### config.mk
export PLATFORM = asap7
export DESIGN_NAME = xor_arbiter_flat
export DESIGN_NICKNAME = d
export VERILOG_FILES = /design/src/rtl/xor_arbiter_pkg.sv /design/src/rtl/xor_arbiter_if.sv /design/src/rtl/xor_arbiter_xor_unit.sv /design/src/rtl/xor_arbiter.sv /design/src/flat_wrapper.sv
export SDC_FILE = /design/constraint.sdc
export NUM_CORES = 1
export LEC_CHECK = 0
export ABC_AREA = 1
export BUFFER_PORTS_ARGS = -buffer_cell BUFx2_ASAP7_75t_R
export CAP_MARGIN = 20
export CORE_ASPECT_RATIO = 1.4
export CORE_UTILIZATION = 49
export CORNER = BC
export CTS_CLUSTER_SIZE = 28
export DETAILED_ROUTE_END_ITERATION = 8
export GPL_TIMING_DRIVEN = 0
export PLACE_DENSITY = 0.83
export SLEW_MARGIN = 10
export SYNTH_ARGS = -nofsm -noshare
export SYNTH_HDL_FRONTEND = slang
export SYNTH_SLANG_ARGS = --single-unit
### constraint.sdc
# times in ps, capacitances in fF
create_clock -name clock -period 280 [get_ports clock]
set_clock_uncertainty 20 [all_clocks]
set_input_delay 14 -clock clock [delete_from_list [all_inputs] [get_ports clock]]
set_output_delay 14 -clock clock [all_outputs]
set_load 2 [all_outputs]
### src/rtl/xor_arbiter_pkg.sv
// Shared defaults, grant type and round-robin search helper for the XOR arbiter.
package xor_arbiter_pkg;

  localparam int N_DEF    = 4;
  localparam int W_DEF    = 8;
  localparam int IW_DEF   = $clog2(N_DEF);
  localparam int MAX_N    = 32;
  localparam int RR_IDX_W = 5;

  typedef logic [N_DEF-1:0] grant_t;

  typedef struct packed {
    logic                found;
    logic [RR_IDX_W-1:0] idx;
  } rr_pick_t;

  // First set bit of valid[n-1:0] searching upward from ptr with wrap at n.
  // ptr < n and i < n, so a single subtraction brings the candidate back in range.
  function automatic rr_pick_t rr_next(input logic [RR_IDX_W-1:0] ptr,
                                       input logic [MAX_N-1:0]    valid,
                                       input int                  n);
    rr_pick_t            res;
    logic [RR_IDX_W:0]   cand;
    res.found = 1'b0;
    res.idx   = '0;
    for (int i = 0; i < MAX_N; i++) begin
      if (i < n && !res.found) begin
        cand = {1'b0, ptr} + (RR_IDX_W+1)'(i);
        if (cand >= (RR_IDX_W+1)'(n)) cand = cand - (RR_IDX_W+1)'(n);
        if (valid[cand[RR_IDX_W-1:0]]) begin
          res.found = 1'b1;
          res.idx   = cand[RR_IDX_W-1:0];
        end
      end
    end
    return res;
  endfunction

endpackage

### src/rtl/xor_arbiter_if.sv
// Requester and consumer handshake bundle for xor_arbiter.
interface xor_arbiter_if
  import xor_arbiter_pkg::*;
#(
  parameter int N  = N_DEF,
  parameter int W  = W_DEF,
  parameter int IW = IW_DEF
) ();

  logic [N-1:0]   req_valid;
  logic [N-1:0]   req_ready;
  logic [N*W-1:0] req_a;
  logic [N*W-1:0] req_b;
  logic           resp_valid;
  logic           resp_ready;
  logic [IW-1:0]  resp_id;
  logic [W-1:0]   resp_y;

  modport master (
    output req_valid, req_a, req_b, resp_ready,
    input  req_ready, resp_valid, resp_id, resp_y
  );

  modport slave (
    input  req_valid, req_a, req_b, resp_ready,
    output req_ready, resp_valid, resp_id, resp_y
  );

endinterface

### src/rtl/xor_arbiter_xor_unit.sv
// Shared combinational XOR kernel placed behind the grant mux.
module xor_unit
  import xor_arbiter_pkg::*;
#(
  parameter int W = W_DEF
) (
  input  logic [W-1:0] a,
  input  logic [W-1:0] b,
  output logic [W-1:0] y
);

  assign y = a ^ b;

endmodule

### src/rtl/xor_arbiter.sv
// Round-robin arbiter sharing one XOR kernel among N requesters, with a
// single-entry registered result. Supports N up to MAX_N (32).
module xor_arbiter
  import xor_arbiter_pkg::*;
#(
  parameter int N  = N_DEF,
  parameter int W  = W_DEF,
  parameter int IW = (N > 1) ? $clog2(N) : 1
) (
  input  logic          clock,
  input  logic          reset,
  xor_arbiter_if.slave  bus
);

  logic [MAX_N-1:0] valid_ext;
  rr_pick_t         pick;
  logic             slot_free;
  logic             grant_en;
  logic [IW-1:0]    gnt_idx;
  logic [N-1:0]     ready;
  logic [W-1:0]     a_sel;
  logic [W-1:0]     b_sel;
  logic [W-1:0]     y_sel;
  logic [IW-1:0]    ptr;
  logic [IW-1:0]    ptr_next;

  logic             vld_p1;
  logic [W-1:0]     y_p1;
  logic [IW-1:0]    id_p1;

  // Stage 0: arbitrate and select the granted operand pair
  always_comb begin
    valid_ext          = '0;
    valid_ext[N-1:0]   = bus.req_valid;
    pick               = rr_next(RR_IDX_W'(ptr), valid_ext, N);
    slot_free          = !vld_p1 || bus.resp_ready;
    grant_en           = !reset && slot_free && pick.found;
    gnt_idx            = IW'(pick.idx);
    ready              = '0;
    if (grant_en) ready[gnt_idx] = 1'b1;
    a_sel              = bus.req_a[int'(gnt_idx)*W +: W];
    b_sel              = bus.req_b[int'(gnt_idx)*W +: W];
    ptr_next           = (gnt_idx == IW'(N - 1)) ? '0 : gnt_idx + IW'(1);
  end

  xor_unit #(.W(W)) u_xor (
    .a (a_sel),
    .b (b_sel),
    .y (y_sel)
  );

  // Stage 1: output register; drain and refill may share one edge
  always_ff @(posedge clock) begin
    if (reset) begin
      vld_p1 <= 1'b0;
      y_p1   <= '0;
      id_p1  <= '0;
      ptr    <= '0;
    end else if (grant_en) begin
      vld_p1 <= 1'b1;
      y_p1   <= y_sel;
      id_p1  <= gnt_idx;
      ptr    <= ptr_next;
    end else if (vld_p1 && bus.resp_ready) begin
      vld_p1 <= 1'b0;
    end
  end

  assign bus.req_ready  = ready;
  assign bus.resp_valid = vld_p1;
  assign bus.resp_y     = y_p1;
  assign bus.resp_id    = id_p1;

  a_grant_onehot : assert property (@(posedge clock) $onehot0(ready));
  a_grant_valid  : assert property (@(posedge clock) (ready & ~bus.req_valid) == '0);

endmodule

### src/flat_wrapper.sv
// flat-port wrapper written by rule: the top's interface ports become plain ports
module xor_arbiter_flat import xor_arbiter_pkg::*;
#(
  parameter int N  = N_DEF,
  parameter int W  = W_DEF,
  parameter int IW = (N > 1) ? $clog2(N) : 1
)
  (clock, reset, bus_req_valid, bus_req_a, bus_req_b, bus_resp_ready, bus_req_ready, bus_resp_valid, bus_resp_id, bus_resp_y);
  xor_arbiter_if #(.N(N), .W(W), .IW(IW)) bus_i ();
  input  logic clock;
  input  logic reset;
  input wire logic [$bits(bus_i.req_valid)-1:0] bus_req_valid;
  input wire logic [$bits(bus_i.req_a)-1:0] bus_req_a;
  input wire logic [$bits(bus_i.req_b)-1:0] bus_req_b;
  input wire logic [$bits(bus_i.resp_ready)-1:0] bus_resp_ready;
  output wire logic [$bits(bus_i.req_ready)-1:0] bus_req_ready;
  output wire logic [$bits(bus_i.resp_valid)-1:0] bus_resp_valid;
  output wire logic [$bits(bus_i.resp_id)-1:0] bus_resp_id;
  output wire logic [$bits(bus_i.resp_y)-1:0] bus_resp_y;
  assign bus_i.req_valid = bus_req_valid;
  assign bus_i.req_a = bus_req_a;
  assign bus_i.req_b = bus_req_b;
  assign bus_i.resp_ready = bus_resp_ready;
  assign bus_req_ready = bus_i.req_ready;
  assign bus_resp_valid = bus_i.resp_valid;
  assign bus_resp_id = bus_i.resp_id;
  assign bus_resp_y = bus_i.resp_y;
  xor_arbiter #(.N(N), .W(W), .IW(IW)) u_core (.clock(clock), .reset(reset), .bus(bus_i));
endmodule
# Word-level counts from Yosys, hierarchy flattened
# Index checks and enable logic that the tools add are counted.
[totals]
latchBits = 0
out_inout_bits = 15
elab_cells = 62
mem_bits_ro = 0
ramBits = 0
reg_bits = 13
n_memories = 0
inputBits = 71
[classes]
add_sub_neg = 8
shifts = 2
n_div = 0
order_cmp = 10
n_eq_ne = 1
n_reduce_logical = 8
mul = 0
n_mux = 28
n_bitwise = 1
[op_table]
columns = ["operator", "n"]
rows = [
  ["$shiftx A32 B6 Y8", 2],
  ["$mux W6", 7],
  ["$mux W5", 7],
  ["$lt A5 B6 Y1 const B", 4],
  ["$bmux W1 S5", 4],
  ["$ge A6 B3 Y1 const B", 3],
  ["$sub A5 B3 Y5 const B", 3],
  ["$xor A8 B8 Y8", 1],
  ["$mux W1", 7],
  ["$add A2 B2 Y3 const B", 2],
  ["$logic_and A1 B1 Y1", 4],
  ["$mux W4", 1],
  ["$sub A2 B3 Y4 const B", 1],
  ["$add A2 B1 Y3 const B", 1],
  ["$ge A2 B3 Y1 const B", 1],
  ["$lt A2 B3 Y1 const B", 1],
  ["$add A2 B1 Y2 const B", 1],
  ["$demux W1 S2", 1],
  ["$eq A2 B2 Y1 const B", 1],
  ["$ge A2 B1 Y1 const B", 1],
  ["$logic_not A1 Y1", 2],
  ["$mux W2", 1],
  ["$reduce_bool A2 Y1", 1],
  ["$logic_or A1 B1 Y1", 1],
]

# Longest topological paths before layout
# Gate-level depths: netlist of run 1.
[logic_depth]
depth_word = 25
depth_mapped = 13
depth_no_buf = 12

# By module
# A second synthesis of run 1 with hierarchy kept.
[unflattened]
cells_unflattened = 322
area_unflattened_um2 = 33.884
[modules_own_cells]
columns = ["mod", "area_each_um2", "instances", "cells_per_inst", "seq_area_each_um2"]
rows = [
  ["xor_arbiter", 32.484, 1, 314, 3.791],
  ["xor_unit", 1.400, 1, 8, 0.000],
]

# Worst setup path after synthesis of run 1
# Ideal clock, no wire load.
[synth_path]
path_type = "register -> register"
from = "reg u_core.ptr[0]"
to = "reg u_core.y_p1[0], in the netlist u_core.bus.resp_y[0]"
slack_ps = 19.7
required_ps = 244.7
synth_period_minus_slack_ps = 260.3
setup_ps = 15.3
path_buffers = 2
arrival_time_ps = 225.0
path_stages_with_launch = 14
cell_sequence = "DFFHQNx1 > BUFx6f > XOR2x1 > INVx3 > NAND2x1 > NAND2x1 > NAND2x1 > NAND2x1 > AOI21x1 > BUFx6f > OAI21x1 > NOR2x1 > OAI21x1 > NAND2x1"
[synth_via]
elab_chain_cells = 14
word_cells_on_any_way = 37
cone_classes = "add/sub (7); order compare (4); shift (2); mux (22); bitwise (1); reduce/logical (1)"
[synth_rtl]
columns = ["item", "line", "source"]
rows = [
  ["start: declaration", "xor_arbiter.sv:24", "logic [IW-1:0] ptr;"],
  ["start signal: assignment", "xor_arbiter.sv:63", "ptr <= ptr_next;"],
  ["$add A2 B1 Y3", "xor_arbiter_pkg.sv:28", "cand = {1'b0, ptr} + (RR_IDX_W+1)'(i);"],
  ["$sub A5 B3 Y5 / $ge A6 B3 Y1 (equally long branches)", "xor_arbiter_pkg.sv:29", "if (cand >= (RR_IDX_W+1)'(n)) cand = cand - (RR_IDX_W+1)'(n);"],
  ["$mux W5", "xor_arbiter_pkg.sv:29", ""],
  ["$mux W5", "xor_arbiter_pkg.sv:27", "if (i < n && !res.found) begin"],
  ["$bmux W1 S5", "xor_arbiter_pkg.sv:30", "if (valid[cand[RR_IDX_W-1:0]]) begin"],
  ["$mux W1 (implied by the code)", "xor_arbiter_pkg.sv:30", ""],
  ["$mux W6", "xor_arbiter_pkg.sv:30", ""],
  ["$mux W6", "xor_arbiter_pkg.sv:27", ""],
  ["$mux W6", "xor_arbiter_pkg.sv:30", ""],
  ["$mux W6", "xor_arbiter_pkg.sv:27", ""],
  ["$mux W6", "xor_arbiter_pkg.sv:30", ""],
  ["$mux W6 *", "xor_arbiter_pkg.sv:27", ""],
  ["$shiftx A32 B6 Y8 (on tied branches)", "xor_arbiter.sv:41, xor_arbiter.sv:42", ""],
  ["$xor A8 B8 Y8", "xor_arbiter_xor_unit.sv:12", "assign y = a ^ b;"],
  ["end signal: assignment", "xor_arbiter.sv:61", "y_p1 <= y_sel;"],
  ["end: declaration", "xor_arbiter.sv:28", "logic [W-1:0] y_p1;"],
]
# Mark *: on every way between the ends. The rest lies on a longest branch, timed or not. The select of a mux whose other input is x is not followed.
# A chain may end at the register's enable or synchronous reset.

# Worst setup path in the final report of run 1
[layout_path]
from = "reg u_core.ptr[0]"
to = "out bus_req_ready[3]"
[layout_via]
elab_chain_cells = 17
word_cells_on_any_way = 40
cone_classes = "add/sub (7); order compare (6); mux (25); reduce/logical (2)"
[layout_rtl]
columns = ["item", "line", "source"]
rows = [
  ["$add A2 B1 Y3", "xor_arbiter_pkg.sv:28", ""],
  ["$sub A5 B3 Y5 / $ge A6 B3 Y1 (equally long branches)", "xor_arbiter_pkg.sv:29", ""],
  ["$mux W5", "xor_arbiter_pkg.sv:29", ""],
  ["$mux W5", "xor_arbiter_pkg.sv:27", ""],
  ["$bmux W1 S5", "xor_arbiter_pkg.sv:30", ""],
  ["$mux W1 (implied by the code)", "xor_arbiter_pkg.sv:30", ""],
  ["$mux W6", "xor_arbiter_pkg.sv:30", ""],
  ["$mux W6", "xor_arbiter_pkg.sv:27", ""],
  ["$mux W6", "xor_arbiter_pkg.sv:30", ""],
  ["$mux W6", "xor_arbiter_pkg.sv:27", ""],
  ["$mux W6", "xor_arbiter_pkg.sv:30", ""],
  ["$mux W6 *", "xor_arbiter_pkg.sv:27", ""],
  ["$lt A2 B3 Y1 (implied by the code) / $ge A2 B1 Y1 (equally long branches)", "xor_arbiter.sv:40", "if (grant_en) ready[gnt_idx] = 1'b1;"],
  ["$logic_and A1 B1 Y1 (implied by the code)", "xor_arbiter.sv:40", ""],
  ["$mux W1 (implied by the code)", "xor_arbiter.sv:40", ""],
  ["$demux W1 S2", "xor_arbiter.sv:40", ""],
  ["$mux W4 *", "xor_arbiter.sv:40", ""],
  ["end: declaration", "flat_wrapper.sv:16", "output wire logic [$bits(bus_i.req_ready)-1:0] bus_req_ready;"],
]
# Marks and branches as above.

==> results of run 1 <==
registers in the layout, indices dropped and copies added (netlist names):
signal and count:
u_core.bus.resp_id 2, u_core.bus.resp_valid 1, u_core.bus.resp_y 8, u_core.ptr 2
layout by cell type, fill, tap and decap left out:
cell type,count
XOR2x1_ASAP7_75t_R,1
BUFx4f_ASAP7_75t_R,1
BUFx3_ASAP7_75t_R,7
NAND2x1_ASAP7_75t_R,44
AO21x1_ASAP7_75t_R,3
BUFx6f_ASAP7_75t_R,5
AND3x4_ASAP7_75t_R,1
AOI21x1_ASAP7_75t_R,5
INVx3_ASAP7_75t_R,1
NOR2x1_ASAP7_75t_R,24
OR3x2_ASAP7_75t_R,1
AND2x4_ASAP7_75t_R,2
AO22x1_ASAP7_75t_R,2
XNOR2x2_ASAP7_75t_R,16
OA21x2_ASAP7_75t_R,1
INVx1_ASAP7_75t_R,21
XOR2x2_ASAP7_75t_R,16
OAI21x1_ASAP7_75t_R,26
AND3x1_ASAP7_75t_R,1
NOR2x2_ASAP7_75t_R,1
BUFx2_ASAP7_75t_R,95
OAI22x1_ASAP7_75t_R,1
DFFHQNx1_ASAP7_75t_R,13
AND2x2_ASAP7_75t_R,17
INVx2_ASAP7_75t_R,2
kinds of logic (layout without fill, tap and decap cells):
family | after synthesis | after routing | share of synthesized area
simple gates | 91 | 91 | 0.3494
compound gates | 38 | 38 | 0.1855
xor+xnor | 33 | 33 | 0.2243
buf+inv | 31 | 132 | 0.08071
flops | 13 | 13 | 0.1602
synth_stat cells, types with 3 or more instances:
cell,number
AO21x1_ASAP7_75t_R,3
BUFx6f_ASAP7_75t_R,4
AOI21x1_ASAP7_75t_R,5
XOR2x2_ASAP7_75t_R,16
AND2x2_ASAP7_75t_R,17
DFFHQNx1_ASAP7_75t_R,13
INVx1_ASAP7_75t_R,21
NAND2x1_ASAP7_75t_R,44
NOR2x1_ASAP7_75t_R,24
OAI21x1_ASAP7_75t_R,26
BUFx2_ASAP7_75t_R,3
XNOR2x2_ASAP7_75t_R,16
how the worst max path moves through the flow:
stage	start	endpoint	slack [ps]	depth (start not counted)
4_1_cts	u_core.ptr[0]	bus_req_ready[3]	-12	11
2_1_floorplan	u_core.ptr[0]	u_core.bus.resp_y[0]	20	13
6_report	u_core.ptr[0]	bus_req_ready[3]	-12	10
3_5_place_dp	u_core.ptr[0]	u_core.bus.resp_y[6]	1	13
3_3_place_gp	u_core.ptr[0]	u_core.bus.resp_y[7]	3	13
5_1_grt	u_core.ptr[0]	bus_req_ready[3]	-25	11
where the power goes:
part	internal, W	switching [W]	total [W]
registers	0.000125	0.0000131	0.000138
clock network	0.0000190	0.0000235	0.0000425
logic	0.000390	0.000478	0.000868
total	0.000534	0.000515	0.00105
area by class of cell:
type | instances | area, um2
inverters | 24 | 1.108
plain buffers | 7 | 0.8748
well taps | 60 | 1.750
flip-flops and latches | 13 | 3.791
repair buffers | 97 | 7.217
multi-input cells | 162 | 17.96
clock buffers | 4 | 0.2916
fillers | 236 | 14.24
tightest hold or removal path, cell delays in order:
cell and delay (ps):
BUFx2_ASAP7_75t_R 10, BUFx2_ASAP7_75t_R 14, NOR2x1_ASAP7_75t_R 11, AO22x1_ASAP7_75t_R 17
what timing repair did:
action / CTS / global route
cloned: 0 / 0
endpoints found under the setup margin: 4 / 12
pin swaps: 1 / 1
hold endpoints to repair: 2 / 0
gates resized for setup: 4 / 0
hold buffers: 4 / 0
setup buffers: 8 / 0
routing by layer:
metal	global-route usage	vias up	part of all wire	routed length, um
M2	0.1317	921	0.29	139
M1	-	831	-	-
M6	0	0	0	0
M5	0.04004	0	0.084	40
M3	0.1717	122	0.49	236
M7	0	-	0	0
M4	0.04963	42	0.13	63
per-stage QoR:
step / hold WS, ps / total power (W) / area, um2 / std cells
3_3_place_gp: 14.56 / 0.0009461 / 31.61 / 351
3_5_place_dp: 14.67 / 0.0009521 / 31.61 / 351
2_1_floorplan: -1.672 / 0.0008316 / 23.66 / 206
5_1_grt: 3.341 / 0.001095 / 32.99 / 367
4_1_cts: 3.257 / 0.001055 / 32.99 / 367
6_report: 4.204 / 0.001049 / 32.99 / 367
==> flow_results.xml, run 1 <==
<?xml version="1.0" encoding="UTF-8"?>
<metrics>
  <group name="status">
    <metric name="run_status" unit="">complete, but fails checks</metric>
    <metric name="failed_checks" unit="">negative setup slack</metric>
  </group>
  <group name="drt">
    <metric name="vias_per_cell" unit="">5.221</metric>
    <metric name="first_iter_violations" unit="">5</metric>
    <metric name="routed_wire_length_per_instance" unit="um">1.305</metric>
    <metric name="post-route-drc-count" unit="">0</metric>
    <metric name="route.vias.total" unit="">1916</metric>
    <metric name="drt_pre_antenna_iters" unit="">2</metric>
    <metric name="antenna_violating_nets_post_route" unit="">0</metric>
    <metric name="drt_wl_total" unit="um">479</metric>
  </group>
  <group name="pwr">
    <metric name="leakage" unit="nW">22.01</metric>
    <metric name="total_power_density_per_cell_area" unit="mW/mm2">31790</metric>
    <metric name="vdd_ir_drop_max" unit="V">0.01762</metric>
  </group>
  <group name="sta">
    <metric name="slew_headroom" unit="">0.8463</metric>
    <metric name="finalSetupViolCount" unit="">6</metric>
    <metric name="period_share" unit="">1.042</metric>
    <metric name="timing_hold_violations_final" unit="">0</metric>
    <metric name="min_period" unit="ps">291.6</metric>
    <metric name="worst_slew_pin_slew" unit="ps">49.17</metric>
    <metric name="fmax" unit="MHz">3429</metric>
    <metric name="fin_tns_setup" unit="ps">-42.32</metric>
    <metric name="rsz0062_at_grt" unit="">true</metric>
    <metric name="final_max_slew_viol_count" unit="">0</metric>
    <metric name="setup_ws" unit="ps">-11.62</metric>
  </group>
  <group name="synth">
    <metric name="synth.area.top_cells" unit="">NAND2x1_ASAP7_75t_R 16%, DFFHQNx1_ASAP7_75t_R 16%, OAI21x1_ASAP7_75t_R 13%</metric>
    <metric name="postSynthNetCount" unit="">277</metric>
    <metric name="post_synth_top_flop" unit="">DFFHQNx1_ASAP7_75t_R</metric>
    <metric name="yosysTopAreaCellShare" unit="">0.1627</metric>
    <metric name="synth.yosys.seq_area_share" unit="">0.1602</metric>
    <metric name="yosys_warnings" unit="">1</metric>
    <metric name="postSynthAreaPerCell" unit="um2">0.1149</metric>
    <metric name="synth.distinct_cells" unit="">23</metric>
    <metric name="synth_seq_cells" unit="">13</metric>
    <metric name="post_synth_instance_area" unit="um2">23.66</metric>
    <metric name="synthesis.instances" unit="">206</metric>
    <metric name="synth.largest_area_cell" unit="">NAND2x1_ASAP7_75t_R</metric>
    <metric name="synth-async-reset-ratio" unit="">0</metric>
  </group>
  <group name="floorplan">
    <metric name="initial_utilization" unit="">0.5009</metric>
    <metric name="core.rowCount" unit="">30</metric>
    <metric name="io-pin-count" unit="">86</metric>
    <metric name="die_w" unit="um">7.873</metric>
    <metric name="dieArea" unit="um2">80.48</metric>
    <metric name="core" unit="um2">47.24</metric>
    <metric name="die_y_extent" unit="um">10.22</metric>
  </group>
  <group name="worst_setup_path">
    <metric name="crit_top_cell" unit="">BUFx2_ASAP7_75t_R</metric>
    <metric name="cp_top_family" unit="">buffers and inverters</metric>
    <metric name="worst-r2r-setup-slack" unit="ps">-0.5</metric>
    <metric name="start_kind" unit="">flip-flop</metric>
    <metric name="worst-path-max-fanout" unit="">10</metric>
    <metric name="critical_path.reg2reg.endpoint" unit="">u_core.bus.resp_y[2]</metric>
    <metric name="worst_ep_arrival_time" unit="ps">258</metric>
    <metric name="critPathMaxStageDelay" unit="ps">44</metric>
    <metric name="worstPathCellList" unit="">BUFx6f, XOR2x1, INVx3, NOR2x2, OAI21x1, INVx1, AO21x1, BUFx2, AND2x2, BUFx2</metric>
    <metric name="critical_path_required" unit="ps">246</metric>
    <metric name="timing.rr.start" unit="">u_core.ptr[0]</metric>
    <metric name="critical_path.endpoint_type" unit="">output port</metric>
    <metric name="crit_slowest_cell" unit="">DFFHQNx1_ASAP7_75t_R</metric>
    <metric name="cp.buffers_inverters" unit="">5</metric>
    <metric name="worst_r2r_path_depth" unit="">14</metric>
    <metric name="criticalPathCategory" unit="">flip-flop to output port</metric>
  </group>
  <group name="place">
    <metric name="port-buffer-count" unit="">85</metric>
    <metric name="pre_cts_slack" unit="ps">1.437</metric>
    <metric name="place_congestion" unit="">0.4962</metric>
    <metric name="dp_hpwl" unit="um">412.6</metric>
  </group>
  <group name="grt">
    <metric name="globalRoute.totalOverflow" unit="">0</metric>
    <metric name="grt_pass1_wl" unit="um">805</metric>
    <metric name="first_global_vias" unit="">2094</metric>
    <metric name="globalRouteTotalUtil" unit="">0.08050</metric>
    <metric name="grt_start_max_net_pins" unit="">11</metric>
  </group>
  <group name="clocking">
    <metric name="max-clock-path-buffers" unit="">2</metric>
    <metric name="htreeDepth" unit="">1</metric>
    <metric name="cts_sinks" unit="">13</metric>
    <metric name="clk_root_buffer_cell" unit="">BUFx2_ASAP7_75t_R</metric>
    <metric name="cts.clk_slew.worst_paths" unit="ps">17</metric>
    <metric name="cts_tree" unit="">built</metric>
    <metric name="cts_buffers" unit="">3</metric>
    <metric name="worst_skew_pair.late_latency" unit="ps">31</metric>
  </group>
  <group name="run">
    <metric name="max_cap_violations" unit="">0</metric>
  </group>
  <group name="cells_and_area">
    <metric name="layout.core_utilization" unit="">0.6985</metric>
    <metric name="layout_cell_share_with_drive_strength_beyond_1" unit="">0.5407</metric>
    <metric name="num_antenna_cells" unit="">0</metric>
    <metric name="areaGrowthSynthToFinish" unit="%">39.43</metric>
    <metric name="post_layout_net_count" unit="">379</metric>
  </group>
  <group name="min_path">
    <metric name="worst_hold_path.endpoint" unit="">u_core.ptr[0]</metric>
    <metric name="worstHoldPathCells" unit="">4</metric>
    <metric name="worstHoldPathType" unit="">input pin to flip-flop</metric>
    <metric name="startpoint_of_the_lowest_slack_hold_path" unit="">reset</metric>
  </group>
</metrics>
Power figures use the tool's default switching activity.
==> inputs of run 2 (changes only) <==
--- a/config.mk
+++ b/config.mk
@@ -5,7 +5,6 @@
 export SDC_FILE = /design/constraint.sdc
 export NUM_CORES = 1
 export LEC_CHECK = 0
-export ABC_AREA = 1
 export BUFFER_PORTS_ARGS = -buffer_cell BUFx2_ASAP7_75t_R
 export CAP_MARGIN = 20
 export CORE_ASPECT_RATIO = 1.4
==> run 2 against run 1 <==
Effect of this change: critical path depth fell by 3; flip-flop and latch count did not move; count of clock-buffer cells in the layout did not move; die area fell by 1.6%; via count fell by 4.7%; cell count fell by 15%; the run now ends clean; sequential share of layout area rose by 0.49 points.
==> flow_results.xml, run 2 <==
<?xml version="1.0" encoding="UTF-8"?>
<metrics>
  <group name="cells_and_area">
    <metric name="commonest_non_fill_non_tap_cell_in_the_layout" unit="">BUFx2_ASAP7_75t_R</metric>
    <metric name="post_layout_net_count" unit="">327</metric>
    <metric name="largest_reg_flops" unit="">8</metric>
    <metric name="mostFrequentLayoutCells" unit="">97 x BUFx2_ASAP7_75t_R, 31 x XNOR2x2_ASAP7_75t_R, 20 x INVx1_ASAP7_75t_R</metric>
    <metric name="multi_input_area" unit="um2">17.51</metric>
    <metric name="layout.core_utilization" unit="">0.6993</metric>
    <metric name="layout_cell_share_with_drive_strength_beyond_1" unit="">0.7451</metric>
    <metric name="num_antenna_cells" unit="">0</metric>
    <metric name="final-seq-area" unit="um2">3.791</metric>
    <metric name="design_area" unit="um2">31.64</metric>
    <metric name="areaGrowthSynthToFinish" unit="%">36.56</metric>
    <metric name="layout.filler_cells" unit="">248</metric>
  </group>
  <group name="min_path">
    <metric name="worstHoldPathType" unit="">input pin to flip-flop</metric>
  </group>
  <group name="drt">
    <metric name="antenna_violating_nets_post_route" unit="">0</metric>
    <metric name="post-route-drc-count" unit="">0</metric>
    <metric name="drt_pre_antenna_iters" unit="">2</metric>
    <metric name="drt_wl_total" unit="um">500</metric>
    <metric name="route.vias.total" unit="">1825</metric>
    <metric name="routed_wire_length_per_instance" unit="um">1.597</metric>
    <metric name="vias_per_cell" unit="">5.831</metric>
    <metric name="first_iter_violations" unit="">42</metric>
  </group>
  <group name="pwr">
    <metric name="vdd_ir_drop_max" unit="V">0.005166</metric>
    <metric name="leakage" unit="nW">20.07</metric>
    <metric name="total_power_density_per_cell_area" unit="mW/mm2">11420</metric>
  </group>
  <group name="floorplan">
    <metric name="io-pin-count" unit="">86</metric>
    <metric name="core.rowCount" unit="">29</metric>
    <metric name="initial_utilization" unit="">0.5121</metric>
    <metric name="dieArea" unit="um2">79.16</metric>
    <metric name="die_y_extent" unit="um">10.14</metric>
    <metric name="core" unit="um2">45.24</metric>
    <metric name="die_w" unit="um">7.811</metric>
  </group>
  <group name="grt">
    <metric name="grt_start_max_net_pins" unit="">11</metric>
    <metric name="grt_pass1_wl" unit="um">799</metric>
    <metric name="first_global_vias" unit="">1930</metric>
    <metric name="globalRouteTotalUtil" unit="">0.08085</metric>
    <metric name="globalRoute.totalOverflow" unit="">0</metric>
  </group>
  <group name="place">
    <metric name="dp_hpwl" unit="um">442.2</metric>
    <metric name="dp_area" unit="um2">31.06</metric>
    <metric name="pre_cts_slack" unit="ps">60.34</metric>
    <metric name="place_congestion" unit="">0.5084</metric>
    <metric name="port-buffer-count" unit="">85</metric>
  </group>
  <group name="status">
    <metric name="run_status" unit="">finished clean</metric>
  </group>
  <group name="synth">
    <metric name="postSynthAreaPerCell" unit="um2">0.1430</metric>
    <metric name="synth_common_cells" unit="">31 x XNOR2x2_ASAP7_75t_R, 20 x INVx1_ASAP7_75t_R, 17 x OA211x2_ASAP7_75t_R, 13 x DFFHQNx1_ASAP7_75t_R</metric>
    <metric name="yosysTopAreaCellShare" unit="">0.2146</metric>
    <metric name="postSynthNetCount" unit="">233</metric>
    <metric name="synth.most_common_cell" unit="">XNOR2x2_ASAP7_75t_R</metric>
    <metric name="synth_seq_cells" unit="">13</metric>
    <metric name="yosys_warnings" unit="">1</metric>
    <metric name="synth.distinct_cells" unit="">27</metric>
    <metric name="synthesis.instances" unit="">162</metric>
    <metric name="synth.yosys.seq_area_share" unit="">0.1636</metric>
    <metric name="synth.area.top_cells" unit="">XNOR2x2_ASAP7_75t_R 21%, DFFHQNx1_ASAP7_75t_R 16%, NAND3x2_ASAP7_75t_R 8.8%</metric>
    <metric name="synth-async-reset-ratio" unit="">0</metric>
    <metric name="synth.largest_area_cell" unit="">XNOR2x2_ASAP7_75t_R</metric>
    <metric name="post_synth_instance_area" unit="um2">23.17</metric>
    <metric name="post_synth_top_flop" unit="">DFFHQNx1_ASAP7_75t_R</metric>
  </group>
  <group name="clocking">
    <metric name="cts-hold-fix-buffers" unit="">4</metric>
    <metric name="worst_skew_pair.late_latency" unit="ps">31</metric>
    <metric name="cts_resized" unit="">0</metric>
    <metric name="clk_root_buffer_cell" unit="">BUFx2_ASAP7_75t_R</metric>
    <metric name="max-clock-path-buffers" unit="">2</metric>
    <metric name="cts_buffers" unit="">3</metric>
    <metric name="htreeDepth" unit="">1</metric>
    <metric name="postCtsSetupBuffers" unit="">0</metric>
    <metric name="cts_tree" unit="">built</metric>
    <metric name="cts_sinks" unit="">13</metric>
    <metric name="cts.clk_slew.worst_paths" unit="ps">18</metric>
  </group>
  <group name="worst_setup_path">
    <metric name="critical_path_required" unit="ps">246</metric>
    <metric name="critical_path.endpoint_type" unit="">output port</metric>
    <metric name="worst_ep_arrival_time" unit="ps">222</metric>
    <metric name="worst-path-max-fanout" unit="">10</metric>
    <metric name="criticalPathCategory" unit="">flip-flop to output port</metric>
    <metric name="start_kind" unit="">flip-flop</metric>
  </group>
  <group name="sta">
    <metric name="period_share" unit="">0.9148</metric>
    <metric name="fin_tns_setup" unit="ps">0</metric>
    <metric name="worst_slew_pin_slew" unit="ps">52.55</metric>
    <metric name="slew_headroom" unit="">0.8358</metric>
    <metric name="fmax" unit="MHz">3904</metric>
    <metric name="finalSetupViolCount" unit="">0</metric>
    <metric name="final_max_slew_viol_count" unit="">0</metric>
    <metric name="rsz0062_at_grt" unit="">false</metric>
    <metric name="setup_ws" unit="ps">23.85</metric>
    <metric name="min_period" unit="ps">256.1</metric>
    <metric name="timing_hold_violations_final" unit="">0</metric>
  </group>
  <group name="run">
    <metric name="max_cap_violations" unit="">0</metric>
  </group>
</metrics>
run 2: cell types whose count changed in the layout (fill, tap and decap cells not counted), moves of 14 or more:
| cell | before | now |
|---|---|---|
| XOR2x2_ASAP7_75t_R | 16 | 2 |
| NOR2x1_ASAP7_75t_R | 24 | 4 |
| OAI21x1_ASAP7_75t_R | 26 | 1 |
| XNOR2x2_ASAP7_75t_R | 16 | 31 |
| OA211x2_ASAP7_75t_R | 0 | 17 |
| NAND2x1_ASAP7_75t_R | 44 | 1 |
| AND2x2_ASAP7_75t_R | 17 | 2 |
run 2: power by group:
| group | switching (W) | internal [W] |
|---|---|---|
| Sequential | 0.00000991 | 0.0000933 |
| Clock | 0.0000232 | 0.0000190 |
| Combinational | 0.0000919 | 0.000124 |
| Total | 0.000125 | 0.000236 |
run 2: cells by family after synthesis:
| logic type | count (synthesis) | synth area share |
|---|---|---|
| xor gates and xnor gates | 33 | 0.2284 |
| and+or+nand+nor | 38 | 0.2152 |
| AOI/OAI and AO/OA | 48 | 0.3121 |
| DFF | 13 | 0.1636 |
| buffers and inverters | 30 | 0.08055 |
run 2: area by class of cell:
class / instances / share of cell area
Sequential cell: 13 / 0.1198
Buffer: 10 / 0.03134
Tap cell: 58 / 0.05346
Clock buffer: 4 / 0.009217
Inverter: 20 / 0.02765
Multi-Input combinational cell: 119 / 0.5535
Timing Repair Buffer: 89 / 0.2051
run 2: per-layer routing:
layer / vias up / wire length (um) / global-route usage
M1: 756 / - / -
M2: 907 / 148 / 0.1377
M3: 120 / 247 / 0.1740
M4: 42 / 58 / 0.02970
M5: 0 / 44 / 0.05195
M6: 0 / 0 / 0
M7: - / 0 / 0
run 2: through the flow:
step	power [W]	hold slack [ps]	std cells
floorplan	0.0002675	-11.27	162
global placement	0.0003197	3.027	305
detailed placement	0.0003215	3.255	305
CTS	0.0003635	2.370	313
global route	0.0003733	4.094	313
finish	0.0003614	3.481	313
run 2: critical path: stages, from the launching register on:
cell and delay [ps]:
DFFHQNx1_ASAP7_75t_R 51, AND3x1_ASAP7_75t_R 17, AO221x1_ASAP7_75t_R 24, BUFx6f_ASAP7_75t_R 17, OR3x2_ASAP7_75t_R 29, BUFx6f_ASAP7_75t_R 18, AND2x2_ASAP7_75t_R 17, BUFx2_ASAP7_75t_R 15
run 2: final timing paths:
check,start,end,slack [ps],depth (start not counted)
setup / recovery,u_core.ptr[1],bus_req_ready[0],24,7
hold / removal,reset,u_core.bus.resp_valid,3,5
setup reg to reg,u_core.ptr[1],u_core.bus.resp_y[4],56,7
hold reg to reg,u_core.bus.resp_id[0],u_core.bus.resp_id[0],15,1
